File: config.mk
export PLATFORM = ihp-sg13g2
export DESIGN_NAME = mul_div_unit
export DESIGN_NICKNAME = d
export VERILOG_FILES = /design/src/rtl/mul_div_unit.sv
export SDC_FILE = /design/constraint.sdc
export NUM_CORES = 1
export LEC_CHECK = 0
export BUFFER_PORTS_ARGS = -buffer_cell sg13g2_buf_4
export CAP_MARGIN = 10
export CORE_MARGIN = 20
export CORE_UTILIZATION = 60
export CTS_CLUSTER_DIAMETER = 200
export DETAILED_ROUTE_END_ITERATION = 6
export HOLD_SLACK_MARGIN = 0.02
export PLACE_DENSITY = 0.8
export SLEW_MARGIN = 20
export SYNTH_ARGS = -nofsm -noshare
export SYNTH_HDL_FRONTEND = slang
export SYNTH_SLANG_ARGS = --single-unit
File: constraint.sdc
create_clock -name clock -period 11.6 [get_ports clock]
set_input_delay 3.48 -clock clock [delete_from_list [all_inputs] [get_ports clock]]
set_output_delay 3.48 -clock clock [all_outputs]
set_load 0.1 [all_outputs]
File: src/rtl/mul_div_unit.sv
// Sequential signed 32x32 Booth multiply / 32/32 restoring divide; 33-cycle latency (1 for divide by zero).
// No backpressure: start is ignored while busy, results hold in z_hi/z_lo until the next FIX.
module mul_div_unit #(
  parameter int WIDTH = 32
) (
  input  logic             clock,
  input  logic             clear,
  input  logic             start,
  input  logic             op,
  input  logic [WIDTH-1:0] a,
  input  logic [WIDTH-1:0] b,
  output logic             busy,
  output logic             done,
  output logic             div_zero,
  output logic [WIDTH-1:0] z_hi,
  output logic [WIDTH-1:0] z_lo
);

  localparam int CW = $clog2(WIDTH);
  localparam logic [CW-1:0] CNT_LAST = CW'(WIDTH - 1);

  typedef enum logic [1:0] {IDLE, MUL, DIV, FIX} state_t;

  state_t          state, state_nxt;
  logic [WIDTH:0]  acc_hi;
  logic [WIDTH-1:0] acc_lo;
  logic [WIDTH-1:0] m;
  logic            q_1;
  logic            op_r;
  logic            a_neg;
  logic            b_neg;
  logic            dz;
  logic [CW-1:0]   cnt;

  logic            b_is_zero;
  logic [WIDTH-1:0] a_mag, b_mag;
  logic [WIDTH:0]  booth_sum;
  logic [WIDTH:0]  div_shift, div_trial;
  logic [WIDTH-1:0] quo_fix, rem_fix;

  assign b_is_zero = (b == '0);
  assign a_mag     = a[WIDTH-1] ? -a : a;
  assign b_mag     = b[WIDTH-1] ? -b : b;

  // Booth recoding of {lo[0], q_1}; hi carries one guard bit so -M never overflows.
  always_comb begin
    booth_sum = acc_hi;
    case ({acc_lo[0], q_1})
      2'b01:   booth_sum = acc_hi + {m[WIDTH-1], m};
      2'b10:   booth_sum = acc_hi - {m[WIDTH-1], m};
      default: booth_sum = acc_hi;
    endcase
  end

  assign div_shift = {acc_hi[WIDTH-1:0], acc_lo[WIDTH-1]};
  assign div_trial = div_shift - {1'b0, m};
  assign quo_fix   = (a_neg ^ b_neg) ? -acc_lo : acc_lo;
  assign rem_fix   = a_neg ? -acc_hi[WIDTH-1:0] : acc_hi[WIDTH-1:0];

  always_ff @(posedge clock) begin
    if (!clear) state <= IDLE;
    else        state <= state_nxt;
  end

  always_comb begin
    state_nxt = state;
    case (state)
      IDLE: if (start) state_nxt = !op ? MUL : (b_is_zero ? FIX : DIV);
      MUL:  if (cnt == CNT_LAST) state_nxt = FIX;
      DIV:  if (cnt == CNT_LAST) state_nxt = FIX;
      FIX:  state_nxt = IDLE;
      default: state_nxt = IDLE;
    endcase
  end

  assign busy = (state != IDLE);

  always_ff @(posedge clock) begin
    if (!clear) begin
      acc_hi   <= '0;
      acc_lo   <= '0;
      m        <= '0;
      q_1      <= 1'b0;
      op_r     <= 1'b0;
      a_neg    <= 1'b0;
      b_neg    <= 1'b0;
      dz       <= 1'b0;
      cnt      <= '0;
      done     <= 1'b0;
      div_zero <= 1'b0;
      z_hi     <= '0;
      z_lo     <= '0;
    end else begin
      done <= 1'b0;
      case (state)
        IDLE: if (start) begin
          op_r     <= op;
          a_neg    <= a[WIDTH-1];
          b_neg    <= b[WIDTH-1];
          dz       <= op && b_is_zero;
          div_zero <= 1'b0;
          cnt      <= '0;
          q_1      <= 1'b0;
          acc_hi   <= '0;
          m        <= op ? b_mag : b;
          // Divide by zero keeps the raw dividend in acc_lo for z_hi.
          acc_lo   <= (op && !b_is_zero) ? a_mag : a;
        end
        MUL: begin
          acc_hi <= {booth_sum[WIDTH], booth_sum[WIDTH:1]};
          acc_lo <= {booth_sum[0], acc_lo[WIDTH-1:1]};
          q_1    <= acc_lo[0];
          cnt    <= cnt + 1'b1;
        end
        DIV: begin
          if (!div_trial[WIDTH]) begin
            acc_hi <= div_trial;
            acc_lo <= {acc_lo[WIDTH-2:0], 1'b1};
          end else begin
            acc_hi <= div_shift;
            acc_lo <= {acc_lo[WIDTH-2:0], 1'b0};
          end
          cnt <= cnt + 1'b1;
        end
        FIX: begin
          done <= 1'b1;
          if (dz) begin
            z_lo     <= '1;
            z_hi     <= acc_lo;
            div_zero <= 1'b1;
          end else if (op_r) begin
            z_lo <= quo_fix;
            z_hi <= rem_fix;
          end else begin
            z_lo <= acc_lo;
            z_hi <= acc_hi[WIDTH-1:0];
          end
        end
        default: ;
      endcase
    end
  end

endmodule
File: ihp-sg13g2_excerpts/config.mk
# From ihp-sg13g2/config.mk (excerpt)
# The design's config.mk overrides what is set with ?=.
export DONT_USE_CELLS += \
sg13g2_lgcp_1 \
sg13g2_sighold \
sg13g2_slgcp_1 \
sg13g2_dfrbp_2
export CORE_MARGIN ?= 17.5
export PLACE_DENSITY ?= 0.65
export MIN_ROUTING_LAYER    ?= Metal2
export MAX_ROUTING_LAYER    ?= Metal5
File: ihp-sg13g2_excerpts/tech.lef
# From ihp-sg13g2/lef/sg13g2_tech.lef (excerpt)
LAYER Metal2
  TYPE ROUTING ;
  DIRECTION VERTICAL ;
  PITCH 0.48 ;
  WIDTH 0.20 ;
END Metal2
LAYER Metal3
  TYPE ROUTING ;
  DIRECTION HORIZONTAL ;
  PITCH 0.42 ;
  WIDTH 0.20 ;
END Metal3
LAYER Metal4
  TYPE ROUTING ;
  DIRECTION VERTICAL ;
  PITCH 0.48 ;
  WIDTH 0.20 ;
END Metal4
LAYER Metal5
  TYPE ROUTING ;
  DIRECTION HORIZONTAL ;
  PITCH 0.42 ;
  WIDTH 0.20 ;
END Metal5
# From ihp-sg13g2/lef/sg13g2_stdcell.lef (excerpt)
SITE CoreSite
  CLASS CORE ;
  SIZE 0.48 BY 3.78 ;
END CoreSite
File: ihp-sg13g2_excerpts/setRC.tcl
# From ihp-sg13g2/setRC.tcl (excerpt)
# Resistance in kohm and capacitance in pF, per um of wire. Final timing uses extracted values instead.
set_layer_rc -layer Metal2 -resistance 2.53519E-03 -capacitance 1.69121E-04
set_layer_rc -layer Metal3 -resistance 1.54329E-03 -capacitance 1.82832E-04
set_layer_rc -layer Metal4 -resistance 6.31424E-04 -capacitance 1.66454E-04
set_layer_rc -layer Metal5 -resistance 6.84051E-04 -capacitance 8.57431E-05
set_wire_rc -signal -resistance 2.07259E-03 -capacitance 1.73072E-04
set_wire_rc -clock -resistance 2.48603E-03 -capacitance 1.44812E-04
File: ihp-sg13g2_excerpts/cells.lib
/* Parts of the Liberty data used for synthesis and timing (excerpt, values as in the source).
   Cells: for some kinds of gate, the type with the most total area after synthesis (run 1). It also
   covers part of the worst setup path after layout (run 1). Delay tables are given for some arcs of
   that path, cut to the rows and columns near its slews and loads. Of an arc's conditions, only
   those that set its delay on the path are kept. The other tables are samples, cut to their first
   index points. Other cells, attributes and tables are omitted. */
/* ihp-sg13g2/lib/sg13g2_stdcell_typ_1p20V_25C.lib */
library (sg13g2_stdcell_typ_1p20V_25C) {
  delay_model : table_lookup;
  capacitive_load_unit (1,pf);
  leakage_power_unit : "1pW";
  time_unit : "1ns";
  voltage_unit : "1V";
  input_threshold_pct_fall : 50;
  input_threshold_pct_rise : 50;
  nom_temperature : 25;
  nom_voltage : 1.2;
  output_threshold_pct_fall : 50;
  output_threshold_pct_rise : 50;
  slew_lower_threshold_pct_fall : 20;
  slew_lower_threshold_pct_rise : 20;
  slew_upper_threshold_pct_fall : 80;
  slew_upper_threshold_pct_rise : 80;
  operating_conditions (sg13g2_stdcell_typ_1p20V_25C) {
    process : 1;
    temperature : 25;
    voltage : 1.2;
  }
  lu_table_template (TIMING_DELAY_7x7ds1) {
    variable_1 : input_net_transition;
    variable_2 : total_output_net_capacitance;
  }
  power_lut_template (passive_POWER_7x1ds1) {
    variable_1 : input_transition_time;
  }
  cell (sg13g2_and2_1) {
    area : 9.072;
    pin (X) {
      direction : "output";
      function : "(A*B)";
      max_capacitance : 0.3;
      timing () {
        related_pin : "B";
        timing_sense : positive_unate;
        timing_type : combinational;
        cell_fall (TIMING_DELAY_7x7ds1) {
          index_1 ("0.0186, 0.0966");
          index_2 ("0.001, 0.0234, 0.039, 0.0648");
          values ( \
            "0.0614448, 0.117965, 0.153018, 0.210706", \
            "0.0973659, 0.155017, 0.190214, 0.247848" \
          );
        }
      }
    }
    pin (A) {
      direction : "input";
      capacitance : 0.00254256;
    }
    pin (B) {
      direction : "input";
      capacitance : 0.00253612;
    }
  }
  cell (sg13g2_buf_1) {
    area : 7.2576;
    pin (X) {
      direction : "output";
      function : "A";
      max_capacitance : 0.3;
      timing () {
        related_pin : "A";
        timing_sense : positive_unate;
        timing_type : combinational;
        cell_fall (TIMING_DELAY_7x7ds1) {
          index_1 ("0.0186, 0.0966, 0.174, 0.3294");
          index_2 ("0.0234, 0.039");
          values ( \
            "0.107891, 0.142774", \
            "0.142136, 0.177085", \
            "0.163464, 0.198522", \
            "0.194589, 0.229552" \
          );
        }
      }
    }
    pin (A) {
      direction : "input";
      capacitance : 0.00226339;
    }
  }
  cell (sg13g2_dfrbpq_1) {
    area : 48.9888;
    cell_leakage_power : 510.516;
    pin (Q) {
      direction : "output";
      function : "IQ";
      max_capacitance : 0.3;
    }
    pin (CLK) {
      direction : "input";
      capacitance : 0.00276968;
      internal_power () {
        rise_power (passive_POWER_7x1ds1) {
          index_1 ("0.0186, 0.0966");
          values ( \
            "0.0110468, 0.0106605" \
          );
        }
      }
    }
    pin (D) {
      direction : "input";
      capacitance : 0.00141962;
    }
    pin (RESET_B) {
      direction : "input";
      capacitance : 0.00508666;
    }
    ff (IQ,IQN) {
      clear : "RESET_B'";
      clocked_on : "CLK";
      next_state : "D";
    }
  }
  cell (sg13g2_nand2_1) {
    area : 7.2576;
    cell_leakage_power : 81.2456;
    pin (Y) {
      direction : "output";
      function : "!(A*B)";
      max_capacitance : 0.3;
    }
    pin (A) {
      direction : "input";
      capacitance : 0.00288593;
    }
    pin (B) {
      direction : "input";
      capacitance : 0.00297812;
    }
  }
  cell (sg13g2_nand4_1) {
    area : 10.8864;
    pin (Y) {
      direction : "output";
      function : "!(A*B*C*D)";
      max_capacitance : 0.3;
      timing () {
        related_pin : "D";
        timing_sense : negative_unate;
        timing_type : combinational;
        cell_fall (TIMING_DELAY_7x7ds1) {
          index_1 ("0.174, 0.3294, 0.6408");
          index_2 ("0.001, 0.0234");
          values ( \
            "0.1265, 0.313436", \
            "0.15249, 0.354015", \
            "0.187634, 0.422377" \
          );
        }
      }
    }
    pin (A) {
      direction : "input";
      capacitance : 0.00287103;
    }
    pin (B) {
      direction : "input";
      capacitance : 0.00301034;
    }
    pin (C) {
      direction : "input";
      capacitance : 0.00302907;
    }
    pin (D) {
      direction : "input";
      capacitance : 0.00299934;
    }
  }
  cell (sg13g2_nor2_1) {
    area : 7.2576;
    cell_leakage_power : 82.9235;
    pin (Y) {
      direction : "output";
      function : "!(A+B)";
      max_capacitance : 0.3;
    }
    pin (A) {
      direction : "input";
      capacitance : 0.00304068;
    }
    pin (B) {
      direction : "input";
      capacitance : 0.00291906;
    }
  }
  cell (sg13g2_nor3_2) {
    area : 16.3296;
    pin (Y) {
      direction : "output";
      function : "!(A+B+C)";
      max_capacitance : 0.6;
      timing () {
        related_pin : "C";
        timing_sense : negative_unate;
        timing_type : combinational;
        cell_rise (TIMING_DELAY_7x7ds1) {
          index_1 ("0.0186, 0.0966");
          index_2 ("0.001, 0.0468");
          values ( \
            "0.0462979, 0.253526", \
            "0.0695274, 0.282839" \
          );
        }
      }
    }
    pin (A) {
      direction : "input";
      capacitance : 0.00575969;
    }
    pin (B) {
      direction : "input";
      capacitance : 0.0057518;
    }
    pin (C) {
      direction : "input";
      capacitance : 0.00557185;
    }
  }
  cell (sg13g2_o21ai_1) {
    area : 9.072;
    cell_leakage_power : 126.64;
    pin (Y) {
      direction : "output";
      function : "!((A1+A2)*B1)";
      max_capacitance : 0.3;
      timing () {
        related_pin : "B1";
        timing_sense : negative_unate;
        timing_type : combinational;
        when : "(!A1 * A2)";
        cell_rise (TIMING_DELAY_7x7ds1) {
          index_1 ("0.0966, 0.174");
          index_2 ("0.001, 0.0234");
          values ( \
            "0.049992, 0.147256", \
            "0.0625123, 0.18345" \
          );
        }
      }
    }
    pin (A1) {
      direction : "input";
      capacitance : 0.00337155;
    }
    pin (A2) {
      direction : "input";
      capacitance : 0.0033406;
    }
    pin (B1) {
      direction : "input";
      capacitance : 0.00320963;
    }
  }
  cell (sg13g2_or4_1) {
    area : 14.5152;
    pin (X) {
      direction : "output";
      function : "(A+B+C+D)";
      max_capacitance : 0.3;
      timing () {
        related_pin : "A";
        timing_sense : positive_unate;
        timing_type : combinational;
        cell_fall (TIMING_DELAY_7x7ds1) {
          index_1 ("0.0186, 0.0966");
          index_2 ("0.001, 0.0234");
          values ( \
            "0.186325, 0.273292", \
            "0.21251, 0.299456" \
          );
        }
      }
    }
    pin (A) {
      direction : "input";
      capacitance : 0.00258785;
    }
    pin (B) {
      direction : "input";
      capacitance : 0.00249715;
    }
    pin (C) {
      direction : "input";
      capacitance : 0.00246439;
    }
    pin (D) {
      direction : "input";
      capacitance : 0.00238229;
    }
  }
  cell (sg13g2_xnor2_1) {
    area : 14.5152;
    cell_leakage_power : 194.767;
    pin (Y) {
      direction : "output";
      function : "!(A^B)";
      max_capacitance : 0.3;
      timing () {
        related_pin : "B";
        timing_sense : positive_unate;
        timing_type : combinational;
        when : "A";
        cell_rise (TIMING_DELAY_7x7ds1) {
          index_1 ("0.0966, 0.174");
          index_2 ("0.001, 0.0234");
          values ( \
            "0.100331, 0.168662", \
            "0.121679, 0.190904" \
          );
        }
      }
    }
    pin (A) {
      direction : "input";
      capacitance : 0.00562179;
    }
    pin (B) {
      direction : "input";
      capacitance : 0.00508831;
    }
  }
}
# [The excerpt's cells in the synthesized netlist (run 1)]
[synth_cell_usage] lib_cell="dfrbpq_1" n=175 total_area_um2=8573.0
[synth_cell_usage] lib_cell="o21ai_1" n=300 total_area_um2=2721.6
[synth_cell_usage] lib_cell="xnor2_1" n=182 total_area_um2=2641.8
[synth_cell_usage] lib_cell="nor2_1" n=283 total_area_um2=2053.9
[synth_cell_usage] lib_cell="nand2_1" n=253 total_area_um2=1836.2
[synth_cell_usage] lib_cell="buf_1" n=153 total_area_um2=1110.4
[synth_cell_usage] lib_cell="nor3_2" n=20 total_area_um2=326.6
[synth_cell_usage] lib_cell="and2_1" n=31 total_area_um2=281.2
[synth_cell_usage] lib_cell="nand4_1" n=19 total_area_um2=206.8
[synth_cell_usage] lib_cell="or4_1" n=6 total_area_um2=87.1
[synth_cell_usage] lib_cell="other types (29)" n=897 total_area_um2=10061.2
[synth_cell_usage] lib_cell="all cells" n=2319 total_area_um2=29899.8

# [Worst setup path after layout (run 1), arc by arc]
# Loads are pin plus wire capacitance. Wire resistance can move a delay away from a plain table lookup.
[layout_launch] kind="input -> register" port_arrival_ns=3.4800
[layout_path_arcs] lib_cell="buf_4" pins="A to X" edges="fall to fall" input_wire_delay_ns=0.0000 in_slew_ns=0.0001 output_load_pF=0.0225 cell_delay_ns=0.0683 out_arrival_ns=3.5484
[layout_path_arcs] lib_cell="or4_1" pins="A to X" edges="fall to fall" input_wire_delay_ns=0.0002 in_slew_ns=0.0303 output_load_pF=0.0142 cell_delay_ns=0.2413 out_arrival_ns=3.7898
[layout_path_arcs] lib_cell="nor4_2" pins="D to Y" edges="fall to rise" input_wire_delay_ns=0.0002 in_slew_ns=0.0778 output_load_pF=0.0287 cell_delay_ns=0.2488 out_arrival_ns=4.0388
[layout_path_arcs] lib_cell="nand4_1" pins="D to Y" edges="rise to fall" input_wire_delay_ns=0.0009 in_slew_ns=0.2899 output_load_pF=0.0129 cell_delay_ns=0.2511 out_arrival_ns=4.2908
[layout_path_arcs] lib_cell="nand2b_1" pins="A_N to Y" edges="fall to fall" input_wire_delay_ns=0.0002 in_slew_ns=0.1847 output_load_pF=0.0069 cell_delay_ns=0.1424 out_arrival_ns=4.4334
[layout_path_arcs] lib_cell="or2_1" pins="B to X" edges="fall to fall" input_wire_delay_ns=0.0000 in_slew_ns=0.0566 output_load_pF=0.0111 cell_delay_ns=0.1310 out_arrival_ns=4.5645
[layout_path_arcs] lib_cell="or3_1" pins="C to X" edges="fall to fall" input_wire_delay_ns=0.0001 in_slew_ns=0.0508 output_load_pF=0.0162 cell_delay_ns=0.1753 out_arrival_ns=4.7399
[layout_path_arcs] lib_cell="nor3_2" pins="C to Y" edges="fall to rise" input_wire_delay_ns=0.0002 in_slew_ns=0.0747 output_load_pF=0.0106 cell_delay_ns=0.1073 out_arrival_ns=4.8474
[layout_path_arcs] lib_cell="nand2b_2" pins="B to Y" edges="rise to fall" input_wire_delay_ns=0.0001 in_slew_ns=0.1056 output_load_pF=0.0144 cell_delay_ns=0.0863 out_arrival_ns=4.9338
[layout_path_arcs] lib_cell="nor3_2" pins="C to Y" edges="fall to rise" input_wire_delay_ns=0.0001 in_slew_ns=0.0665 output_load_pF=0.0114 cell_delay_ns=0.1084 out_arrival_ns=5.0424
[layout_path_arcs] lib_cell="nand2b_2" pins="B to Y" edges="rise to fall" input_wire_delay_ns=0.0001 in_slew_ns=0.1090 output_load_pF=0.0142 cell_delay_ns=0.0867 out_arrival_ns=5.1291
[layout_path_arcs] lib_cell="nor3_2" pins="C to Y" edges="fall to rise" input_wire_delay_ns=0.0001 in_slew_ns=0.0665 output_load_pF=0.0108 cell_delay_ns=0.1059 out_arrival_ns=5.2351
[layout_path_arcs] lib_cell="[2 not listed]"
[layout_path_arcs] lib_cell="nand2b_2" pins="B to Y" edges="rise to fall" input_wire_delay_ns=0.0001 in_slew_ns=0.1050 output_load_pF=0.0149 cell_delay_ns=0.0874 out_arrival_ns=5.5149
[layout_path_arcs] lib_cell="nor3_2" pins="C to Y" edges="fall to rise" input_wire_delay_ns=0.0002 in_slew_ns=0.0677 output_load_pF=0.0105 cell_delay_ns=0.1047 out_arrival_ns=5.6198
[layout_path_arcs] lib_cell="nand2b_2" pins="B to Y" edges="rise to fall" input_wire_delay_ns=0.0001 in_slew_ns=0.1042 output_load_pF=0.0144 cell_delay_ns=0.0860 out_arrival_ns=5.7059
[layout_path_arcs] lib_cell="nor3_2" pins="C to Y" edges="fall to rise" input_wire_delay_ns=0.0001 in_slew_ns=0.0663 output_load_pF=0.0192 cell_delay_ns=0.1440 out_arrival_ns=5.8499
[layout_path_arcs] lib_cell="nand2b_2" pins="B to Y" edges="rise to fall" input_wire_delay_ns=0.0006 in_slew_ns=0.1536 output_load_pF=0.0111 cell_delay_ns=0.0880 out_arrival_ns=5.9385
[layout_path_arcs] lib_cell="and2_1" pins="B to X" edges="fall to fall" input_wire_delay_ns=0.0002 in_slew_ns=0.0650 output_load_pF=0.0201 cell_delay_ns=0.1314 out_arrival_ns=6.0701
[layout_path_arcs] lib_cell="and2_1" pins="B to X" edges="fall to fall" input_wire_delay_ns=0.0003 in_slew_ns=0.0716 output_load_pF=0.0434 cell_delay_ns=0.1879 out_arrival_ns=6.2584
[layout_path_arcs] lib_cell="buf_1" pins="A to X" edges="fall to fall" input_wire_delay_ns=0.0006 in_slew_ns=0.1397 output_load_pF=0.0310 cell_delay_ns=0.1705 out_arrival_ns=6.4295
[layout_path_arcs] lib_cell="o21ai_1" pins="B1 to Y" edges="fall to rise" input_wire_delay_ns=0.0008 in_slew_ns=0.1024 output_load_pF=0.0075 cell_delay_ns=0.0796 out_arrival_ns=6.5099
[layout_path_arcs] lib_cell="xnor2_1" pins="B to Y" edges="rise to rise" input_wire_delay_ns=0.0001 in_slew_ns=0.1136 output_load_pF=0.0046 cell_delay_ns=0.1159 out_arrival_ns=6.6259
[layout_path_arcs] lib_cell="nand2_1" pins="B to Y" edges="rise to fall" input_wire_delay_ns=0.0000 in_slew_ns=0.0806 output_load_pF=0.0078 cell_delay_ns=0.0859 out_arrival_ns=6.7118
[layout_path_arcs] lib_cell="a21oi_1" pins="A2 to Y" edges="fall to rise" input_wire_delay_ns=0.0001 in_slew_ns=0.0784 output_load_pF=0.0068 cell_delay_ns=0.1115 out_arrival_ns=6.8234
[layout_path_end] t_arrival_ns=6.8235 required_ns=11.8427 setup_slack_ns=5.0192

==> results of run 1 <==
## logic make-up (layout without fill, tap and decap cells)
logic type,count (synthesis),count (layout),synth area share
xor gates and xnor gates,277,277,0.134
and+or+nand+nor,928,928,0.267
buffers and inverters,345,450,0.117
DFF,175,175,0.287
AOI/OAI and AO/OA,587,587,0.190
other,1,175,0.000243
muxes,6,6,0.00364
## area by class of cell
class	count	area, um2	share of cell area
inverter	60	356	0.0108
sequential	175	8570	0.260
multi-input combinational	1798	17800	0.541
tie	175	1270	0.0386
timing repair buffer	326	3340	0.101
clock buffer	49	1500	0.0457
clock inverter	15	81.6	0.00248
## synth_stat cells, types with 7 or more instances
library cell,count,area (um2)
or3_1,8,102
and2_1,31,281
nor2_1,283,2050
nand3_1,29,263
nor3_2,20,327
nor4_2,9,196
buf_2,58,526
nand2_1,253,1840
xor2_1,95,1380
or2_1,20,181
buf_1,153,1110
buf_4,35,508
and3_1,8,102
nor2b_1,37,336
dfrbpq_1,175,8570
nand2b_1,85,771
nand3b_1,7,88.9
inv_2,13,94.3
a221oi_1,35,508
a22oi_1,39,423
o21ai_1,300,2720
buf_8,35,826
nand4_1,19,207
a21oi_1,188,1710
nand2b_2,15,218
a21o_1,19,241
nor3_1,76,689
xnor2_1,182,2640
inv_1,46,250
## registers in the layout, indices dropped and copies added (netlist names)
name      count
b_neg         1
m            32
cnt           5
div_zero      1
dz            1
q_1           1
acc_hi       33
state         2
done          1
op_r          1
z_lo         32
acc_lo       32
a_neg         1
z_hi         32
## power groups by stage
| stage | Sequential [mW] | Clock (mW) | Combinational [mW] |
|---|---|---|---|
| finish | 0.918 | 0.635 | 0.599 |
| global route | 0.923 | 0.664 | 0.656 |
| detailed placement | 0.925 | 0 | 0.583 |
| global placement | 0.923 | 0 | 0.568 |
| floorplan | 0.898 | 0 | 0.528 |
| CTS | 0.917 | 0.635 | 0.587 |
## worst max-delay path: stages
cell      delay, ns
buf_4          0.07
or4_1          0.24
nor4_2         0.25
nand4_1        0.25
nand2b_1       0.14
or2_1          0.13
or3_1          0.18
nor3_2         0.11
nand2b_2       0.09
nor3_2         0.11
nand2b_2       0.09
nor3_2         0.11
nand2b_2       0.09
nor3_2         0.11
nand2b_2       0.09
nor3_2         0.10
nand2b_2       0.09
nor3_2         0.14
nand2b_2       0.09
and2_1         0.13
and2_1         0.19
buf_1          0.17
o21ai_1        0.08
xnor2_1        0.12
nand2_1        0.09
a21oi_1        0.11
## how the worst max path moves through the flow
stage | startpoint | endpoint | slack, ns | cells past startpoint
4_1_cts | b[0] | acc_lo[24]$_SDFFE_PN0P_ | 5.08 | 26
2_1_floorplan | b[1] | acc_lo[21]$_SDFFE_PN0P_ | 5.20 | 31
6_report | b[0] | acc_lo[24]$_SDFFE_PN0P_ | 5.02 | 26
5_1_grt | b[0] | acc_lo[21]$_SDFFE_PN0P_ | 4.80 | 26
3_5_place_dp | b[0] | acc_lo[21]$_SDFFE_PN0P_ | 4.67 | 26
3_3_place_gp | b[0] | acc_lo[5]$_SDFFE_PN0P_ | 4.83 | 26
## metrics by stage
step                area (um2)  setup slack, ns
finish                   32900             5.02
global route             32900             4.80
CTS                      32900             5.08
detailed placement       31400             4.67
global placement         31400             4.83
floorplan                31200             5.20
## layer usage
layer	wire (um)	up-vias
Metal1	-	8155
Metal2	31600	7215
Metal3	28700	577
Metal4	3500	5
Metal5	29	-
==> impl_metrics.tcl, run 1 <==
set metrics [dict create \
    min-delay-start "z_hi[8]$_SDFFE_PN0P_" \
    cp.arrival_ns 6.82 \
    internal-power_mw 1.53 \
    syn_area_per_cell_um2 12.9 \
    worstSetupPathType "in -> reg" \
    worstSkewPairLatency_ns 0.38 \
    final_layout_size_suffix_gt1_frac 0.0993 \
    pwr-share-seq 0.427 \
    start_util 0.612 \
    final_common_cell "o21ai_1" \
    swShare 0.291 \
    grt_pass1_vias 15405 \
    grt_pass1_wl_um 101000 \
    antenna_found_initial 0 \
    max_freq_mhz 152 \
    hold_class "reg -> reg" \
    diodes 0 \
    p_sw_mw 0.625 \
    status "complete, but fails checks" \
    fp-row-count 58 \
    worst-path-max-fanout 8 \
    drv_fanout 1 \
    final_cell_mix "300 x o21ai_1, 283 x nor2_1, 253 x nand2_1" \
    cts_buffers 49 \
    ant_nets 0 \
    rrSetupSlack_ns 7.16 \
    r2r-start "acc_lo[31]$_SDFFE_PN0P_" \
    endpoint_kind "flip-flop" \
    htreeDepth 5 \
    dieArea_um2 69300 \
    cts_resized 0 \
    rsz0062_at_grt "no" \
    routed_wl_um 63800 \
    worstReg2RegEnd "acc_hi[15]$_SDFFE_PN0P_" \
    grt_usage 0.120 \
    hold_viol 0 \
    start_kind "primary input" \
    period_needed_ns 6.58 \
    ir_worst_vdd_mv 2.18 \
    synth_seq_cells 175 \
    netlist_area_um2 29900 \
    grt.metal2_usage 0.293 \
    instances_no_fill 2598 \
    cts_setup_buffers 0 \
    final_nets 2653 \
    p_comb_frac 0.278 \
    cts_buffer_depth 3 \
    synthFlopType "dfrbpq_1" \
    hold-worst-slack_ns 0.302 \
    clockRootBuffer "buf_8" \
    finalPower_mw 2.15 \
    numPortBuffers 134 \
    fin_tns_setup_ns 0 \
    dieHeight_um 263 \
    cts_sinks 175 \
    fill_cells 2499 \
    fin_util 0.675 \
    hold_buffers 0 \
    slew_headroom 0.815 \
    worstHoldPathCells 2 \
    hpwlAfterDp_um 50700 \
    syn_to_final_growth_pct 10.2 \
    slew_viol_final 0 \
    cellPowerDensity_nw_per_um2 65.3 \
    reg2reg_depth 27 \
    yosysUniqueCellTypes 39 \
    violations "fanout limit" \
    leakage_nw 1180 \
    gp_congestion 0.542 \
    core-area_um2 48800 \
    period_share 0.567 \
    ys_warn_count 1 \
    drt-vias-per-instance 6.14 \
    io_pins 135 \
    setup_violations 0 \
    overflow 0 \
    synthCells 2319 \
    tap_cells 0 \
    num_vias 15952 \
    route.detailed.drc 0 \
    busiest_layer "Metal2" \
    die_w_um 263 \
    drt_pass1_iterations 5 \
    hold_end "z_hi[8]$_SDFFE_PN0P_" \
    required_ns 11.84 \
    drv_cap 0 \
    fin_skew_ns 0.0112 \
    wl_per_cell_um 24.6 \
    seq_area_frac_synth 0.287 \
    first_iter_violations 1100 \
    grt_max_degree 17 \
    placed_cells 2534 \
    clk_pin_slew_ns 0.03 \
    worstMarginPinSlew_ns 0.463 \
    power_frac_clock 0.295 \
    use_metal3 0.191 \
    tritoncts "built" \
    grtUsagemetal4 0.00703 \
]
No activity file was read; power rests on OpenSTA's default activity.
==> run 2, diff against run 1 <==
==> constraint.sdc (replaced) <==
create_clock -name clock -period 6.54 [get_ports clock]
set_input_delay 1.962 -clock clock [delete_from_list [all_inputs] [get_ports clock]]
set_output_delay 1.962 -clock clock [all_outputs]
set_load 0.1 [all_outputs]
==> run 2 against run 1 <==
  * The flow still finishes with violations (fanout limit)
  * Clock skew about the same
  * Critical path depth unchanged
  * Largest power group unchanged
  * Total power up 77%
  * Non-clock buffer count unchanged
  * Sequential power up 78%
  * Worst hold slack worse by 0.0039 ns
  * Final cell count unchanged
==> impl_metrics.tcl, run 2 (synthesized netlist as in run 1, its figures left out) <==
set metrics [dict create \
    endpoint_kind "flip-flop" \
    fin_tns_setup_ns 0 \
    routed_wl_um 64000 \
    tritoncts "built" \
    fp-row-count 58 \
    dieArea_um2 69300 \
    drt-vias-per-instance 6.18 \
    cellPowerDensity_nw_per_um2 116 \
    hold_class "reg -> reg" \
    p_sw_mw 1.10 \
    slew_viol_final 0 \
    num_vias 16064 \
    overflow 0 \
    hpwlAfterDp_um 50900 \
    antenna_found_initial 0 \
    grt_pass1_vias 15278 \
    final_cell_mix "300 x o21ai_1, 283 x nor2_1, 253 x nand2_1" \
    largest_reg_flops 33 \
    cp_num_buf_inv 2 \
    max_freq_mhz 198 \
    pwr-share-seq 0.428 \
    period_share 0.771 \
    start_util 0.612 \
    required_ns 6.79 \
    hold_buffers 0 \
    grt_max_degree 17 \
    period_needed_ns 5.04 \
    fin_skew_ns 0.0111 \
    rsz0062_at_grt "no" \
    cts_buffers 49 \
    finalPower_mw 3.81 \
    leakage_nw 1170 \
    power_frac_clock 0.294 \
    core-area_um2 48800 \
    grt_pass1_wl_um 100000 \
    route.detailed.drc 0 \
    swShare 0.289 \
    hold_viol 0 \
    gp_congestion 0.541 \
    cts_setup_buffers 0 \
    final_layout_size_suffix_gt1_frac 0.0993 \
    syn_to_final_growth_pct 10.2 \
    cts_resized 0 \
    fin_util 0.675 \
    wl_metal4_um 4160 \
    status "complete, but fails checks" \
    worstSetupPathType "in -> reg" \
    diodes 0 \
    final_nets 2653 \
    wl_metal2_um 31000 \
    first_iter_violations 1223 \
    setup_violations 0 \
    drt_pass1_iterations 5 \
    cts_sinks 175 \
    wl_per_cell_um 24.6 \
    slew_headroom 0.806 \
    p_comb_frac 0.279 \
    wl_metal3_um 28800 \
    worstMarginPinSlew_ns 0.486 \
    start_kind "primary input" \
    crit_slowest_cell "or4_1" \
    drv_fanout 1 \
    grt_usage 0.120 \
    tap_cells 0 \
    violations "fanout limit" \
    clockRootBuffer "buf_8" \
    internal-power_mw 2.71 \
    final_common_cell "o21ai_1" \
    numPortBuffers 134 \
    worst-path-max-fanout 8 \
    cp_top_family "simple AND/OR/NAND/NOR gates" \
    clk_pin_slew_ns 0.03 \
    ant_nets 0 \
    top_register "acc_hi" \
    dieHeight_um 263 \
    cts_buffer_depth 3 \
    io_pins 135 \
    worstSkewPairLatency_ns 0.38 \
    cp.arrival_ns 5.29 \
    drv_cap 0 \
    htreeDepth 5 \
    slowest_delay_ns 0.25 \
    die_w_um 263 \
    ir_worst_vdd_mv 3.04 \
]
==> run 2: final timing paths <==
| check | startpoint | to | slack (ns) | depth (start not counted) |
|---|---|---|---|---|
| max | b[0] | acc_lo[9]$_SDFFE_PN0P_ | 1.50 | 26 |
| min | z_hi[23]$_SDFFE_PN0P_ | z_hi[23]$_SDFFE_PN0P_ | 0.30 | 2 |
| max reg2reg | acc_lo[31]$_SDFFE_PN0P_ | acc_hi[11]$_SDFFE_PN0P_ | 2.01 | 27 |
| min reg2reg | z_hi[23]$_SDFFE_PN0P_ | z_hi[23]$_SDFFE_PN0P_ | 0.30 | 2 |
==> run 2: power by group through the flow <==
stage | clock (mW) | combinational (mW) | sequential [mW]
after floorplan | 0 | 0.936 | 1.59
after global placement | 0 | 1.01 | 1.64
after detailed placement | 0 | 1.03 | 1.64
after CTS | 1.12 | 1.04 | 1.63
after global routing | 1.18 | 1.16 | 1.64
final | 1.12 | 1.06 | 1.63
==> run 2: metal layers <==
| metal | up-vias | GRT usage | part of all wire |
|---|---|---|---|
| Metal1 | 8153 | - | - |
| Metal2 | 7234 | 0.297 | 0.48 |
| Metal3 | 661 | 0.191 | 0.45 |
| Metal4 | 16 | 0.00276 | 0.065 |
| Metal5 | - | 0 | 0.00092 |
==> run 2: worst reg2reg max path: stages, from the launching register on <==
cell and delay [ns]:
dfrbpq_1 0.29, nand2b_1 0.18, a221oi_1 0.22, nor4_2 0.09, nor3_2 0.30, nor4_2 0.15
o21ai_1 0.25, nand4_1 0.17, a21o_1 0.15, a22oi_1 0.15, a21o_1 0.15, o21ai_1 0.08
o21ai_1 0.08, o21ai_1 0.13, o21ai_1 0.14, nand2_2 0.08, nor2_1 0.07, o21ai_1 0.10
a21o_1 0.17, a21oi_2 0.10, xnor2_1 0.36, buf_1 0.26, buf_1 0.17, buf_1 0.18
nor2_1 0.08, xnor2_1 0.10, a221oi_1 0.13, nor2_1 0.06
==> run 2: final cells by class <==
cell class,count,area [um2]
Clock buffer,49,1500
Clock inverter,15,81.6
Fill cell,2506,15900
Inverter,60,356
Multi-Input combinational cell,1798,17800
Sequential cell,175,8570
Tie cell,175,1270
Timing Repair Buffer,326,3340
==> run 2: per-stage QoR <==
stage,area [um2],hold WS (ns),setup WS (ns),std cells
final,32900,0.298,1.50,2598
after global routing,32900,0.316,1.27,2598
after CTS,32900,0.303,1.56,2598
after detailed placement,31400,0.294,1.17,2534
after global placement,31400,0.293,1.29,2534
after floorplan,31200,0.288,1.66,2493
==> run 3, diff against run 2 <==
--- a/config.mk
+++ b/config.mk
@@ -8,7 +8,7 @@
 export BUFFER_PORTS_ARGS = -buffer_cell sg13g2_buf_4
 export CAP_MARGIN = 10
 export CORE_MARGIN = 20
-export CORE_UTILIZATION = 60
+export CORE_UTILIZATION = 57
 export CTS_CLUSTER_DIAMETER = 200
 export DETAILED_ROUTE_END_ITERATION = 6
 export HOLD_SLACK_MARGIN = 0.02
==> constraint.sdc (replaced) <==
create_clock -name clock -period 4.59 [get_ports clock]
set_input_delay 1.377 -clock clock [delete_from_list [all_inputs] [get_ports clock]]
set_output_delay 1.377 -clock clock [all_outputs]
set_load 0.1 [all_outputs]
==> run 3 against run 2 <==
  * Final cell count grew 0.38%
  * Wire length grew 0.83%
  * Global-route usage shrank 0.53 points
  * The run still ends with fanout limit unresolved
  * Register-to-register slack lost 1.6 ns
  * Worst hold slack gained 0.0035 ns
  * Clock skew grew 0.00058 ns
  * Clock power grew 42%
  * Non-clock buffer count grew 10
  * Die area grew 4.5%
  * Via count grew 0.35%
  * Critical path depth is the same
  * Sequential power grew 42%
  * Critical endpoint is now acc_lo[6]$_SDFFE_PN0P_
==> impl_metrics.tcl, run 3 (synthesized netlist as in run 1, its figures left out) <==
set metrics [dict create \
    hold_buffers 0 \
    cts_buffer_depth 3 \
    setup_violations 0 \
    top_register "acc_hi" \
    syn_to_final_growth_pct 10.4 \
    violations "fanout limit" \
    grt_max_degree 17 \
    slowest_delay_ns 0.24 \
    cts_buffers 49 \
    htreeDepth 5 \
    clk_pin_slew_ns 0.03 \
    core-area_um2 51000 \
    fill_cells 2654 \
    grt.metal2_usage 0.283 \
    route.detailed.drc 0 \
    dieHeight_um 269 \
    overflow 0 \
    final_cell_mix "300 x o21ai_1, 283 x nor2_1, 253 x nand2_1" \
    clockRootBuffer "buf_8" \
    slew_viol_final 0 \
    routed_wl_um 64500 \
    period_share 0.918 \
    drt_pass1_iterations 5 \
    worstSkewPairLatency_ns 0.38 \
    grt_pass1_wl_um 101000 \
    rsz0062_at_grt "no" \
    max_freq_mhz 237 \
    tritoncts "built" \
    status "complete, but fails checks" \
    largest_reg_flops 33 \
    worst-path-max-fanout 8 \
    tap_cells 0 \
    start_util 0.587 \
    io_pins 135 \
    hold_class "reg -> reg" \
    fp-row-count 59 \
    drv_cap 0 \
    placed_cells 2544 \
    period_needed_ns 4.21 \
    ant_nets 0 \
    cp.arrival_ns 4.46 \
    hold-worst-slack_ns 0.302 \
    num_vias 16120 \
    instances_no_fill 2608 \
    leakage_nw 1310 \
    die_w_um 269 \
    endpoint_kind "flip-flop" \
    use_metal3 0.184 \
    final_common_cell "o21ai_1" \
    required_ns 4.84 \
    cts_sinks 175 \
    wl_per_cell_um 24.7 \
    grtUsagemetal4 0.000950 \
    slew_headroom 0.835 \
    numPortBuffers 134 \
    start_kind "primary input" \
    worstMarginPinSlew_ns 0.415 \
    cellPowerDensity_nw_per_um2 165 \
    hold_viol 0 \
    drv_fanout 1 \
    fin_tns_setup_ns 0 \
    crit_slowest_cell "or4_1" \
    grt_pass1_vias 15394 \
    drt-vias-per-instance 6.18 \
    first_iter_violations 1031 \
    cts_resized 0 \
    ir_worst_vdd_mv 5.75 \
    finalPower_mw 5.44 \
    worstSetupPathType "in -> reg" \
    gp_congestion 0.531 \
    grt_usage 0.114 \
    final_nets 2663 \
    fin_util 0.648 \
    hpwlAfterDp_um 51400 \
    dieArea_um2 72400 \
    fin_skew_ns 0.0117 \
    final_layout_size_suffix_gt1_frac 0.100 \
    busiest_layer "Metal2" \
    diodes 0 \
    antenna_found_initial 0 \
    cts_setup_buffers 0 \
]
## run 3: cell type report
type | instances | area [um2] | share of cell area
Inverter | 60 | 356 | 0.0108
Clock inverter | 15 | 81.6 | 0.00247
Timing Repair Buffer | 336 | 3420 | 0.103
Clock buffer | 49 | 1500 | 0.0456
Sequential cell | 175 | 8570 | 0.260
Tie cell | 175 | 1270 | 0.0385
Multi-Input combinational cell | 1798 | 17800 | 0.540
## run 3: metrics by stage
step / setup slack [ns] / cell area (um2)
5_1_grt: 0.0516 / 33000
2_1_floorplan: 0.296 / 31200
3_5_place_dp: -0.0168 / 31400
3_3_place_gp: 0.0849 / 31400
6_report: 0.376 / 33000
4_1_cts: 0.363 / 33000
## run 3: path summary, 6_finish.rpt
| check | startpoint | endpoint | slack [ns] | cells after the start |
|---|---|---|---|---|
| worst min-delay path | z_hi[11]$_SDFFE_PN0P_ | z_hi[11]$_SDFFE_PN0P_ | 0.30 | 2 |
| worst min register to register | z_hi[11]$_SDFFE_PN0P_ | z_hi[11]$_SDFFE_PN0P_ | 0.30 | 2 |
| worst max register to register | m[0]$_SDFFE_PN0P_ | acc_hi[30]$_SDFFE_PN0P_ | 0.44 | 25 |
| worst max-delay path | b[0] | acc_lo[6]$_SDFFE_PN0P_ | 0.38 | 26 |
## run 3: report_power, final
group	internal [mW]	switching (mW)
clock network	1.04	0.546
registers	2.20	0.116
logic	0.613	0.913
## run 3: routing by layer
metal / wire length [um] / share of wire
Metal5: 38 / 0.00059
Metal4: 3280 / 0.051
Metal3: 29100 / 0.45
Metal2: 32100 / 0.50
## run 3: worst max-delay path: cells and delay by family
| kind | cells | cell delay [ns] |
|---|---|---|
| AOI/OAI and AO/OA | 1 | 0.10 |
| xor gates and xnor gates | 1 | 0.10 |
| and+or+nand+nor | 22 | 2.64 |
| buffers and inverters | 2 | 0.24 |
